--- config.mk ---
export PLATFORM = asap7
export DESIGN_NAME = cache_if
export DESIGN_NICKNAME = d
export VERILOG_FILES = /design/src/rtl/ctrl_types_pkg.sv /design/src/rtl/cache_if.sv
export SDC_FILE = /design/constraint.sdc
export NUM_CORES = 1
export LEC_CHECK = 0
export BUFFER_PORTS_ARGS = -buffer_cell BUFx2_ASAP7_75t_R
export CAP_MARGIN = 20
export CORE_AREA = 1 1 11.9 12.1
export CORNER = TC
export CTS_BUF_LIST = BUFx16f_ASAP7_75t_R
export CTS_CLUSTER_SIZE = 12
export DETAILED_ROUTE_END_ITERATION = 12
export DIE_AREA = 0 0 12.9 13.1
export PLACE_DENSITY_LB_ADDON = 0.3
export SLEW_MARGIN = 20
export SYNTH_ARGS = -nofsm -noshare
export SYNTH_HDL_FRONTEND = slang
export SYNTH_SLANG_ARGS = --single-unit
--- constraint.sdc ---
# times in ps, capacitances in fF
create_clock -name clk -period 465 [get_ports clk]
set_input_delay 93 -clock clk [delete_from_list [all_inputs] [get_ports clk]]
set_output_delay 93 -clock clk [all_outputs]
set_load 0.5 [all_outputs]
--- src/rtl/ctrl_types_pkg.sv ---
// Shared controller types: host operation codes, response outcomes and a
// small helper that decides whether an operation can be issued to the
// memory controller.
package ctrl_types_pkg;

  typedef enum logic [1:0] {
    NOOP   = 2'd0,
    READ   = 2'd1,
    UPSERT = 2'd2,
    DELETE = 2'd3
  } operation_e;

  typedef enum logic [1:0] {
    ST_OK      = 2'd0,
    ST_FAIL    = 2'd1,
    ST_BADOP   = 2'd2,
    ST_TIMEOUT = 2'd3
  } resp_status_e;

  // True for operations that the controller knows how to execute.
  function automatic logic is_issuable_op(input operation_e op);
    logic ok_v;
    case (op)
      READ:    ok_v = 1'b1;
      UPSERT:  ok_v = 1'b1;
      DELETE:  ok_v = 1'b1;
      default: ok_v = 1'b0;
    endcase
    return ok_v;
  endfunction

endpackage

--- src/rtl/cache_if.sv ---
// Host-side request front end for the cache controller. Accepts one host
// request at a time, issues it to the controller as a single-cycle opcode
// pulse, waits for a fresh rising edge on the controller ready line (or a
// bounded timeout) and returns a held response until the host accepts it.
module cache_if
  import ctrl_types_pkg::*;
#(
  parameter int KEY_W   = 16,
  parameter int VAL_W   = 32,
  parameter int TIMEOUT = 64
) (
  input  logic               clk,
  input  logic               rst_n,
  input  logic               req_valid,
  output logic               req_ready,
  input  operation_e         req_op,
  input  logic [KEY_W-1:0]   req_key,
  input  logic [VAL_W-1:0]   req_value,
  output logic               resp_valid,
  input  logic               resp_ready,
  output logic [VAL_W-1:0]   resp_value,
  output resp_status_e       resp_status,
  output operation_e         operation_out,
  output logic [KEY_W-1:0]   key_out,
  output logic [VAL_W-1:0]   value_out,
  input  logic               ctrl_rdy,
  input  logic               ctrl_succ,
  input  logic [VAL_W-1:0]   rd_data,
  output logic               busy
);

  typedef enum logic [1:0] {
    IDLE  = 2'd0,
    ISSUE = 2'd1,
    WAIT  = 2'd2,
    RESP  = 2'd3
  } state_e;

  // Counter is wide enough to hold TIMEOUT itself, so it can never wrap
  // before the limit comparison fires.
  localparam int                CNT_W     = $clog2(TIMEOUT + 1);
  localparam logic [CNT_W-1:0]  CNT_LIMIT = CNT_W'(TIMEOUT - 1);
  localparam logic [CNT_W-1:0]  CNT_ZERO  = {CNT_W{1'b0}};
  localparam logic [CNT_W-1:0]  CNT_ONE   = CNT_W'(1);

  state_e             state_r, state_s;
  operation_e         op_r, op_s;
  logic [KEY_W-1:0]   key_r, key_s;
  logic [VAL_W-1:0]   val_r, val_s;
  logic [VAL_W-1:0]   resp_value_r, resp_value_s;
  resp_status_e       resp_status_r, resp_status_s;
  logic [CNT_W-1:0]   cnt_r, cnt_s;
  logic               rdy_q_r;
  logic               rdy_rise_s;

  // Only a low-to-high transition of ctrl_rdy counts as completion; a level
  // that is already high when WAIT is entered is ignored.
  assign rdy_rise_s = ctrl_rdy && !rdy_q_r;

  // State and datapath registers with asynchronous reset.
  always_ff @(posedge clk or negedge rst_n) begin
    if (!rst_n) begin
      state_r       <= IDLE;
      op_r          <= NOOP;
      key_r         <= {KEY_W{1'b0}};
      val_r         <= {VAL_W{1'b0}};
      resp_value_r  <= {VAL_W{1'b0}};
      resp_status_r <= ST_OK;
      cnt_r         <= CNT_ZERO;
      rdy_q_r       <= 1'b0;
    end else begin
      state_r       <= state_s;
      op_r          <= op_s;
      key_r         <= key_s;
      val_r         <= val_s;
      resp_value_r  <= resp_value_s;
      resp_status_r <= resp_status_s;
      cnt_r         <= cnt_s;
      rdy_q_r       <= ctrl_rdy;
    end
  end

  // Next-state and next-datapath logic; every register holds by default.
  always_comb begin
    state_s       = state_r;
    op_s          = op_r;
    key_s         = key_r;
    val_s         = val_r;
    resp_value_s  = resp_value_r;
    resp_status_s = resp_status_r;
    cnt_s         = cnt_r;
    case (state_r)
      IDLE: begin
        if (req_valid) begin
          op_s         = req_op;
          key_s        = req_key;
          val_s        = req_value;
          resp_value_s = {VAL_W{1'b0}};
          if (is_issuable_op(req_op)) begin
            resp_status_s = ST_OK;
            state_s       = ISSUE;
          end else begin
            resp_status_s = ST_BADOP;
            state_s       = RESP;
          end
        end else begin
          state_s = IDLE;
        end
      end
      ISSUE: begin
        cnt_s   = CNT_ZERO;
        state_s = WAIT;
      end
      WAIT: begin
        // A completion edge takes priority over the timeout limit.
        if (rdy_rise_s) begin
          resp_status_s = ctrl_succ ? ST_OK : ST_FAIL;
          if (op_r == READ) begin
            resp_value_s = rd_data;
          end else begin
            resp_value_s = resp_value_r;
          end
          state_s = RESP;
        end else if (cnt_r >= CNT_LIMIT) begin
          resp_status_s = ST_TIMEOUT;
          state_s       = RESP;
        end else begin
          cnt_s   = cnt_r + CNT_ONE;
          state_s = WAIT;
        end
      end
      RESP: begin
        if (resp_ready) begin
          state_s = IDLE;
        end else begin
          state_s = RESP;
        end
      end
      default: begin
        state_s = IDLE;
      end
    endcase
  end

  // Output decode straight from registered state so nothing glitches.
  always_comb begin
    req_ready   = (state_r == IDLE);
    busy        = (state_r != IDLE);
    resp_valid  = (state_r == RESP);
    resp_value  = resp_value_r;
    resp_status = resp_status_r;
    key_out     = key_r;
    value_out   = val_r;
    if (state_r == ISSUE) begin
      operation_out = op_r;
    end else begin
      operation_out = NOOP;
    end
  end

endmodule

-- Word-level counts from Yosys, hierarchy flattened
Cells that the tools add are included.
- add/subtract/negate cells: 1
- $lt $le $gt $ge: 1
- equality and inequality tests: 13
- multiplexer cells: 23
- reductions and logical operators: 11
- operators with widths (cell ; count):
    2-to-1 mux 32 bit ; 3
    one-hot mux 32 bit (2 select lines) ; 1
    2-to-1 mux 2 bit ; 8
    2-to-1 mux 7 bit ; 2
    one-hot mux 7 bit (2 select lines) ; 1
    != test 2 bit, second input constant ; 5
    equality test 2 bit, second input constant ; 4
    one-hot mux 2 bit (4 select lines) ; 1
    adder 7 x 1 -> 7 bit, second input constant ; 1
    greater-or-equal comparator 7 x 6 -> 1 bit, second input constant ; 1
    equality test 2 x 1 -> 1 bit, second input constant ; 3
    2-to-1 mux 1 bit ; 6
    AND reduction 3 bit ; 2
    nonzero test 2 bit ; 3
    one-hot mux 2 bit (2 select lines) ; 1
    AND reduction 4 bit ; 1
    != test 3 bit, second input constant ; 1
    OR reduction 3 bit ; 1
    zero test 2 bit ; 1
    AND reduction 2 bit ; 1
    logical AND 1 bit ; 1
    zero test 1 bit ; 1
- register bits after elaboration: 94
- logic and storage cells: 57

-- Logic depth before layout (Yosys ltp)
Gate-level depths: netlist of the first run.
- depth after elaboration: 8
- depth in mapped cells: 6
- depth with buffers taken out: 4

-- Worst setup path before layout of the first run
OpenSTA, ideal clock, no wires.
- path type: input-to-reg
- from: input port ctrl_rdy
- to: register resp_value_r[0], in the netlist resp_value[0]
- library setup time: 18.7 ps
- arrival time: 239.2 ps
- required time: 446.3 ps
- setup slack: 207.0 ps
- cell stages on the path: 5
- path buffers: 1
- cells stage by stage: AND2x4 AND5x2 BUFx6f AND4x1 AO21x2
- word-level cells in the longest chain between the ends: 3
- ends and longest elaborated chain (element ; line ; text):
    from (decl) ; cache_if.sv:26 ; input logic ctrl_rdy,
    logical AND 1 bit ; cache_if.sv:58 ; assign rdy_rise_s = ctrl_rdy && !rdy_q_r;
    != test 2 bit (no line) ; - ;
    AND reduction 4 bit (no line) ; - ;
    to (signal assigned) ; cache_if.sv:67 ; resp_value_r <= {VAL_W{1'b0}};
    to (signal assigned) ; cache_if.sv:76 ; resp_value_r <= resp_value_s;
    to (decl) ; cache_if.sv:50 ; logic [VAL_W-1:0] resp_value_r, resp_value_s;
Every way passes these cells.
A chain may end at the register's enable or synchronous reset.

-- Worst setup path in the final report of the first run
- from: register state_r[1]
- to: register resp_value_r[27], in the netlist resp_value[27]
- word-level cells in the longest chain between the ends: 3
- elaborated cells on any way between the ends: 8
- those cells by class: 4 x eq/ne; 1 x mux; 3 x reduce/logical
- ends and longest elaborated chain (element ; line ; text):
    from (decl) ; cache_if.sv:46 ; state_e state_r, state_s;
    from (signal assigned) ; cache_if.sv:72 ; state_r <= state_s;
    equality test 2 bit / zero test 2 bit (equally long branches) ; cache_if.sv:92 ; case (state_r)
    != test 2 bit (no line) / nonzero test 2 bit (equally long branches) ; - ;
    AND reduction 4 bit (no line) ; - ;
Parallel ways exist; a longest one is shown, timed or not.

==> results.toml, run 1 <==
[sta]
hold_viol = 0
rsz0062_at_grt = "false"
fmax_ghz = 2.93
maxSlewHeadroom = 0.413
finClkSkew_ps = 5.32
min_period_ps = 341
slew_violations = 0
period_share = 0.734
finalSetupTns_ps = 0
worstMarginPinSlew_ps = 188
finalSetupViolCount = 0

[run_status]
status = "completed"

[worst_setup_path]
r2r-start = "state_r[1]$_DFF_PN0_"
reg2reg_depth = 4
crit_required_ps = 504
endpoint_kind = "flop"
critPathArrivalTime_ps = 380
startpoint_type = "flop"
cp_max_fo = 33
r2r-end = "resp_value[27]$_DFFE_PN0P_"
r2r_slack_ps = 124
timing.setup.critical_path_class = "flop to flop"

[place]
gp_congestion = 0.570
dp.cells = 759
dpl.hpwl_mm = 1.04
port_buffers = 174

[clock_network]
cts_root_buf = "BUFx16f"
cts_buffers = 9
clk_latency_ps = 49
max-clock-path-buffers = 2
clk_pin_slew_ps = 13
postCtsResizedCells = 0
cts.htree.levels = 3
cts_tree = "built"
ctsHoldBuffers = 0
clkSinkCount = 94
cts_setup_buffers = 0

[floorplan]
die_x_um = 12.9
die-area_um2 = 169
coreArea_um2 = 117
start_util = 0.546
io_pins = 175
fp.dieH_um = 13.1
rows = 40

[hold_path]
holdPathStages = 1
hp-class = "primary input to flop"
whs_endpoint = "rdy_q_r$_DFF_PN0_"
worstHoldStart = "ctrl_rdy"

[pwr]
vdd_drop_max_mv = 6.65
p_leak_nw = 62.3
p_per_area_nw_per_um2 = 12600

[layout]
mostFrequentLayoutCells = "173 x BUFx2, 96 x INVx1, 94 x DFFASRHQNx1, 94 x TIEHIx1, 54 x AO21x1"
nets = 778
final_util = 0.718
fill_cells = 593
drive_gt1_frac = 0.424
instances_no_fill = 775
final-seq-area_um2 = 35.6
layout_commonest_cell = "BUFx2"
syn_to_final_growth_pct = 31.4
multi_input_area_um2 = 21.3
antennaDiodeCount = 0

[synthesis]
synthCells = 433
avgSynthCellArea_um2 = 0.148
async_flop_share = 1.00
ys_seq_area_frac = 0.556
ys_ff_latch = 94
syn_area_um2 = 64.0
synth_cell_types = 34
ys.flop_type = "DFFASRHQNx1"
ys_warn_count = 1

[routing]
firstDrtPassIters = 4
drt-initial-drc-count = 132
routed_wl_mm = 1.39
drt-wirelength-per-cell_um = 1.79
vias_per_cell = 6.22
drtAntennaViolNets = 0
drc = 0
vias = 4823

[global_routing]
grt_pass1_wl_mm = 2.18
grt_pass1_vias = 4677
grt_max_degree = 51
grt_usage = 0.101
gr-total-overflow = 0

[run]
maxCapViolCount = 0
cell usage after synthesis (all sizes together) (5+ instances only):
cell       instances  area share
NOR2               6      0.0091
AND4              34       0.055
BUF               27       0.045
INV               95       0.065
OA211              7       0.013
DFFASRHQN         94        0.56
OR3                5      0.0068
AO21              84        0.12
AND2              54       0.077
AND3               6      0.0082
worst max path at each step:
stage	startpoint	endpoint	slack, ps	cells past startpoint
after global routing	state_r[1]$_DFF_PN0_	resp_value[27]$_DFFE_PN0P_	112	4
after detailed placement	ctrl_rdy	resp_value[9]$_DFFE_PN0P_	101	5
after global placement	ctrl_rdy	resp_value[23]$_DFFE_PN0P_	106	5
after floorplan	ctrl_rdy	resp_value[0]$_DFFE_PN0P_	207	5
after CTS	state_r[1]$_DFF_PN0_	resp_value[10]$_DFFE_PN0P_	132	4
final	state_r[1]$_DFF_PN0_	resp_value[27]$_DFFE_PN0P_	124	4
logic make-up after synthesis:
family,synth area share
AO/OA/AOI/OAI,0.156
buffers and inverters,0.110
flip-flops,0.556
other,0.000683
AND/OR/NAND/NOR,0.176
registers in the layout (all words and copies together) (netlist names):
register     cells
state_r          2
op_r             2
cnt_r            7
resp_status      2
rdy_q_r          1
resp_value      32
value_out       32
key_out         16
area by class of cell:
class / count / area share
Inverter: 95 / 0.0497
Clock inverter: 7 / 0.00520
Multi-Input combinational cell: 216 / 0.253
Sequential cell: 94 / 0.423
Tie cell: 94 / 0.0489
Tap cell: 80 / 0.0277
Clock buffer: 9 / 0.0343
Timing Repair Buffer: 180 / 0.158
report_power, final:
part | total (mW) | internal, mW | switching (mW) | leakage [nW]
sequential | 0.409 | 0.364 | 0.0456 | 15.0
clock | 0.230 | 0.137 | 0.0933 | 5.01
combinational | 0.423 | 0.220 | 0.203 | 42.3
total | 1.06 | 0.721 | 0.342 | 62.3
stage by stage:
stage | instance area (um2) | setup WS [ps] | hold slack, ps | total power, mW
2_1_floorplan | 68.1 | 207 | 68.7 | 0.703
3_5_place_dp | 80.8 | 101 | 69.9 | 0.836
4_1_cts | 84.2 | 132 | 49.3 | 1.07
3_3_place_gp | 80.8 | 106 | 69.6 | 0.829
5_1_grt | 84.2 | 112 | 48.1 | 1.10
6_report | 84.2 | 124 | 49.2 | 1.06
worst max-delay path: stages (launching register included):
cell and delay [ps]:
DFFASRHQNx1 91, INVx3 18, AND5x2 80, NOR2x2 83
AO21x2 46
metal layers:
| layer | routed length (um) | vias up | track usage |
|---|---|---|---|
| M1 | - | 1810 | - |
| M2 | 451 | 2477 | 0.220 |
| M3 | 639 | 421 | 0.191 |
| M4 | 189 | 115 | 0.0464 |
| M5 | 105 | 0 | 0.0450 |
| M6 | 0 | 0 | 0 |
| M7 | 0 | - | 0 |
No activity file was read; power rests on OpenSTA's default activity.
==> inputs of run 2 (changes only) <==
--- a/config.mk
+++ b/config.mk
@@ -7,12 +7,12 @@
 export LEC_CHECK = 0
 export BUFFER_PORTS_ARGS = -buffer_cell BUFx2_ASAP7_75t_R
 export CAP_MARGIN = 20
-export CORE_AREA = 1 1 11.9 12.1
+export CORE_AREA = 1 1 12.4 12.6
 export CORNER = TC
 export CTS_BUF_LIST = BUFx16f_ASAP7_75t_R
 export CTS_CLUSTER_SIZE = 12
 export DETAILED_ROUTE_END_ITERATION = 12
-export DIE_AREA = 0 0 12.9 13.1
+export DIE_AREA = 0 0 13.4 13.6
 export PLACE_DENSITY_LB_ADDON = 0.3
 export SLEW_MARGIN = 20
 export SYNTH_ARGS = -nofsm -noshare
==> constraint.sdc (replaced) <==
# times in ps, capacitances in fF
create_clock -name clk -period 340 [get_ports clk]
set_input_delay 68 -clock clk [delete_from_list [all_inputs] [get_ports clk]]
set_output_delay 68 -clock clk [all_outputs]
set_load 0.5 [all_outputs]
==> run 2 against run 1 <==
Compared with the run above:
- worst hold slack lost 23 ps
- die area is 7.8% higher
- flip-flop and latch count unchanged
- critical endpoint is now operation_out[1]
- utilization down 6.0 points
- setup slack lost 78 ps
- clock skew fell by 1.5 ps
==> results.toml, run 2 (same netlist as run 1, synthesis figures left out) <==
[run_status]
status = "completed"

[sta]
finalSetupViolCount = 0
slew_violations = 0
finClkSkew_ps = 3.85
finalSetupTns_ps = 0
rsz0062_at_grt = "false"
min_period_ps = 294
fmax_ghz = 3.40
worstMarginPinSlew_ps = 153
period_share = 0.864
maxSlewHeadroom = 0.521
hold_viol = 0

[place]
dpl_cell_area_um2 = 81.4
port_buffers = 174
gp_congestion = 0.581
dpl.hpwl_mm = 1.07

[clock_network]
cts_tree = "built"
cts_root_buf = "BUFx16f"
cts.htree.levels = 3
clkSinkCount = 94
cts_buffers = 9
clk_latency_ps = 48
clk_pin_slew_ps = 12
postCtsResizedCells = 0
ctsHoldBuffers = 0
cts_setup_buffers = 0
max-clock-path-buffers = 2

[layout]
multi_input_area_um2 = 21.3
drive_gt1_frac = 0.425
nets = 781
antennaDiodeCount = 0
layout_commonest_cell = "BUFx2"
fill_cells = 702
syn_to_final_growth_pct = 32.2
mostFrequentLayoutCells = "173 x BUFx2, 97 x INVx1, 94 x DFFASRHQNx1, 94 x TIEHIx1, 54 x AO21x1"
final_util = 0.658
final-seq-area_um2 = 35.6
fin_area_um2 = 84.6

[pwr]
switching_power_mw = 0.463
clkPwrFrac = 0.211
p_leak_nw = 63.2
pwr-share-seq = 0.383
switching_share = 0.319
p_int_mw = 0.988
p_total_mw = 1.45
combPwrFrac = 0.406
vdd_drop_max_mv = 6.38
p_per_area_nw_per_um2 = 17100

[worst_setup_path]
crit_buf_inv = 3
path_delay_family = "buffers and inverters"
timing.setup.critical_path_class = "flop to output pin"
r2r_slack_ps = 63
slowest_stage = "DFFASRHQNx1"
r2r-start = "state_r[1]$_DFF_PN0_"
critPathArrivalTime_ps = 226
cp_max_fo = 9
crit_chain = "BUFx3 > INVx1 > NAND2x1 > NOR2x1 > BUFx2"
cp-startpoint = "state_r[0]$_DFF_PN0_"
endpoint_kind = "output pin"
startpoint_type = "flop"
crit_path_max_incr_delay_ps = 64
crit_required_ps = 272

[routing]
drt-initial-drc-count = 129
vias_per_cell = 6.27
drc = 0
vias = 4896
routed_wl_mm = 1.39
firstDrtPassIters = 4
drt-wirelength-per-cell_um = 1.78
drtAntennaViolNets = 0

[floorplan]
fp.dieH_um = 13.6
die-area_um2 = 182
die_x_um = 13.4
io_pins = 175
coreArea_um2 = 129
rows = 42
start_util = 0.498

[global_routing]
grt_pass1_vias = 4602
gr-total-overflow = 0
grt_max_degree = 54
busiest_layer = "M2"
grt_usage = 0.0959
grt_pass1_wl_mm = 2.22
use_m2 = 0.214
gr-usage-m3 = 0.174
m4_usage = 0.0470

[hold_path]
worstHoldStart = "ctrl_rdy"
hp-class = "primary input to flop"

[run]
maxCapViolCount = 0
==> run 2: final timing paths <==
| kind | to | depth (start not counted) |
|---|---|---|
| min | rdy_q_r$_DFF_PN0_ | 1 |
| min in group asynchronous | resp_value[1]$_DFFE_PN0P_ | 1 |
| max reg2reg | cnt_r[4]$_DFFE_PN0P_ | 5 |
| max | operation_out[1] | 5 |
| max in group asynchronous | cnt_r[6]$_DFFE_PN0P_ | 2 |
| min reg2reg | value_out[25]$_DFFE_PN0P_ | 2 |
==> run 2: area by class of cell <==
type,count,share of cell area
Multi-Input combinational cell,216,0.252
Clock inverter,6,0.00362
Tap cell,84,0.0289
Clock buffer,9,0.0341
Sequential cell,94,0.421
Inverter,95,0.0494
Tie cell,94,0.0486
Timing Repair Buffer,183,0.163
==> run 2: layer usage <==
metal / routed length, um / up-vias
M7: 0 / -
M6: 0 / 0
M5: 73 / 0
M4: 195 / 86
M3: 612 / 394
M2: 506 / 2601
M1: - / 1815
==> run 2: power groups by stage <==
stage / sequential (mW) / combinational [mW] / clock (mW)
floorplan: 0.551 / 0.411 / 0
global placement: 0.558 / 0.583 / 0
detailed placement: 0.560 / 0.590 / 0
CTS: 0.556 / 0.593 / 0.309
global route: 0.562 / 0.625 / 0.321
finish: 0.555 / 0.590 / 0.306
==> run 2: metrics by stage <==
step | cells | hold WS [ps] | worst slack (ps)
2_1_floorplan | 526 | 46.8 | 107
3_3_place_gp | 766 | 69.8 | 63.4
3_5_place_dp | 766 | 69.8 | 59.6
4_1_cts | 781 | 24.4 | 47.5
5_1_grt | 781 | 24.3 | 36.7
6_report | 781 | 26.0 | 46.3
==> run 2: worst reg2reg max path, stage delays in order (launching register included) <==
cell	delay (ps)
DFFASRHQNx1	67
INVx3	12
BUFx3	41
NAND2x1	70
OA21x2	38
AO221x1	31
==> inputs of run 3 (changes only) <==
--- a/config.mk
+++ b/config.mk
@@ -7,12 +7,12 @@
 export LEC_CHECK = 0
 export BUFFER_PORTS_ARGS = -buffer_cell BUFx2_ASAP7_75t_R
 export CAP_MARGIN = 20
-export CORE_AREA = 1 1 12.4 12.6
+export CORE_AREA = 1 1 12.1 12.3
 export CORNER = TC
-export CTS_BUF_LIST = BUFx16f_ASAP7_75t_R
+export CTS_BUF_LIST = BUFx2_ASAP7_75t_R BUFx4_ASAP7_75t_R BUFx8_ASAP7_75t_R
 export CTS_CLUSTER_SIZE = 12
 export DETAILED_ROUTE_END_ITERATION = 12
-export DIE_AREA = 0 0 13.4 13.6
+export DIE_AREA = 0 0 13.1 13.3
 export PLACE_DENSITY_LB_ADDON = 0.3
 export SLEW_MARGIN = 20
 export SYNTH_ARGS = -nofsm -noshare
==> run 3 against run 2 <==
Compared with the run above:
- setup slack lost 30 ps
- design area shrank 1.9%
- via count shrank 1.3%
- largest cell class unchanged
- largest power group unchanged
- clock skew grew 0.43 ps
- non-clock buffer count grew 2
==> results.toml, run 3 (same netlist as run 1, synthesis figures left out) <==
[sta]
rsz0062_at_grt = "false"
period_share = 0.953
min_period_ps = 324
whs_ps = 9.85
slew_violations = 0
fmax_ghz = 3.09
finalSetupViolCount = 0
finalSetupTns_ps = 0
hold_viol = 0
finClkSkew_ps = 4.28
worst_slack_ps = 15.9
worstMarginPinSlew_ps = 136
maxSlewHeadroom = 0.576

[layout]
nets = 783
layout_commonest_cell = "BUFx2"
fill_cells = 648
antennaDiodeCount = 0
mostFrequentLayoutCells = "175 x BUFx2, 94 x INVx1, 94 x DFFASRHQNx1, 94 x TIEHIx1, 54 x AO21x1"
instances_no_fill = 782
syn_to_final_growth_pct = 29.7
drive_gt1_frac = 0.431

[worst_setup_path]
timing.setup.critical_path_class = "flop to output pin"
critPathArrivalTime_ps = 256
crit_chain = "BUFx3 > INVx1 > NAND2x1 > NOR2x1 > BUFx2"
reg2reg_depth = 4
endpoint_kind = "output pin"
crit_path_max_incr_delay_ps = 64
slowest_stage = "DFFASRHQNx1"
cp_max_fo = 21
crit_required_ps = 272
startpoint_type = "flop"

[pwr]
vdd_drop_max_mv = 8.71
p_total_mw = 1.32
p_leak_nw = 60.3
p_per_area_nw_per_um2 = 15900

[routing]
dr_wl_m4_um = 176
firstDrtPassIters = 3
m2_length_um = 440
drtAntennaViolNets = 0
routed.top_layer = "M5"
drc = 0
drt-wirelength-per-cell_um = 1.78
routed_wl_mm = 1.39
vias_per_cell = 6.18
drt-initial-drc-count = 131
wl_m3_um = 660
vias = 4832

[floorplan]
die_x_um = 13.1
coreArea_um2 = 123
io_pins = 175
fp.dieH_um = 13.3
start_util = 0.523
die-area_um2 = 174
rows = 41

[clock_network]
clk_latency_ps = 65
cts.htree.levels = 3
clk_pin_slew_ps = 28
postCtsResizedCells = 0
max-clock-path-buffers = 2
cts_root_buf = "BUFx4"
cts_tree = "built"
clkSinkCount = 94
cts_buffers = 9

[global_routing]
grt_pass1_wl_mm = 2.19
gr-total-overflow = 0
grt_max_degree = 55
grt_pass1_vias = 4727
grt_usage = 0.0980

[hold_path]
hp-class = "primary input to flop"
holdPathStages = 2

[place]
dpl.hpwl_mm = 1.06
gp_congestion = 0.564
dp.cells = 764
dp_slack_ps = 46.6
port_buffers = 174

[run_status]
status = "completed"

[run]
maxCapViolCount = 0
[run 3: metrics by stage]
stage / cell area [um2] / util
floorplan: 68.1 / -
global placement: 81.3 / 0.664
detailed placement: 81.3 / 0.664
CTS: 83.0 / 0.677
global route: 83.1 / 0.678
finish: 83.1 / 0.678
[run 3: layer usage]
metal  vias to the layer above  GRT usage
M7                           -          0
M1                        1820          -
M3                         380      0.184
M6                           0          0
M4                         121     0.0369
M5                           0     0.0551
M2                        2511      0.213
[run 3: layout make-up]
type	count	area [um2]	area share
Sequential cell	94	35.6	0.429
Multi-Input combinational cell	216	21.3	0.256
Timing Repair Buffer	185	13.9	0.167
Inverter	95	4.18	0.0504
Tie cell	94	4.11	0.0495
Tap cell	82	2.39	0.0288
Clock buffer	11	1.17	0.0140
Clock inverter	5	0.408	0.00491
[run 3: critical path: cells and delay by family, from the launching register on]
kind	cells	cell delay [ps]
simple gates	2	42
buf+inv	3	82
flops	1	64
[run 3: power breakdown]
| group | internal [mW] | leakage, nW | switching, mW |
|---|---|---|---|
| Clock | 0.0670 | 1.84 | 0.111 |
| Combinational | 0.308 | 43.4 | 0.284 |
| Sequential | 0.492 | 15.0 | 0.0579 |
[run 3: path summary, 6_finish.rpt]
path,start,to,slack [ps]
max in group asynchronous,rst_n,value_out[2]$_DFFE_PN0P_,205
setup reg to reg,rdy_q_r$_DFF_PN0_,resp_value[0]$_DFFE_PN0P_,63
min in group asynchronous,rst_n,value_out[8]$_DFFE_PN0P_,11
hold reg to reg,value_out[17]$_DFFE_PN0P_,value_out[17]$_DFFE_PN0P_,69
setup / recovery,state_r[0]$_DFF_PN0_,operation_out[1],16
hold / removal,resp_ready,state_r[1]$_DFF_PN0_,10
[run 3: timing repair]
action,in CTS,in global routing
setup endpoints to repair,2,0
setup buffers,1,0
hold buffers,0,1
endpoints found under the hold margin,0,1
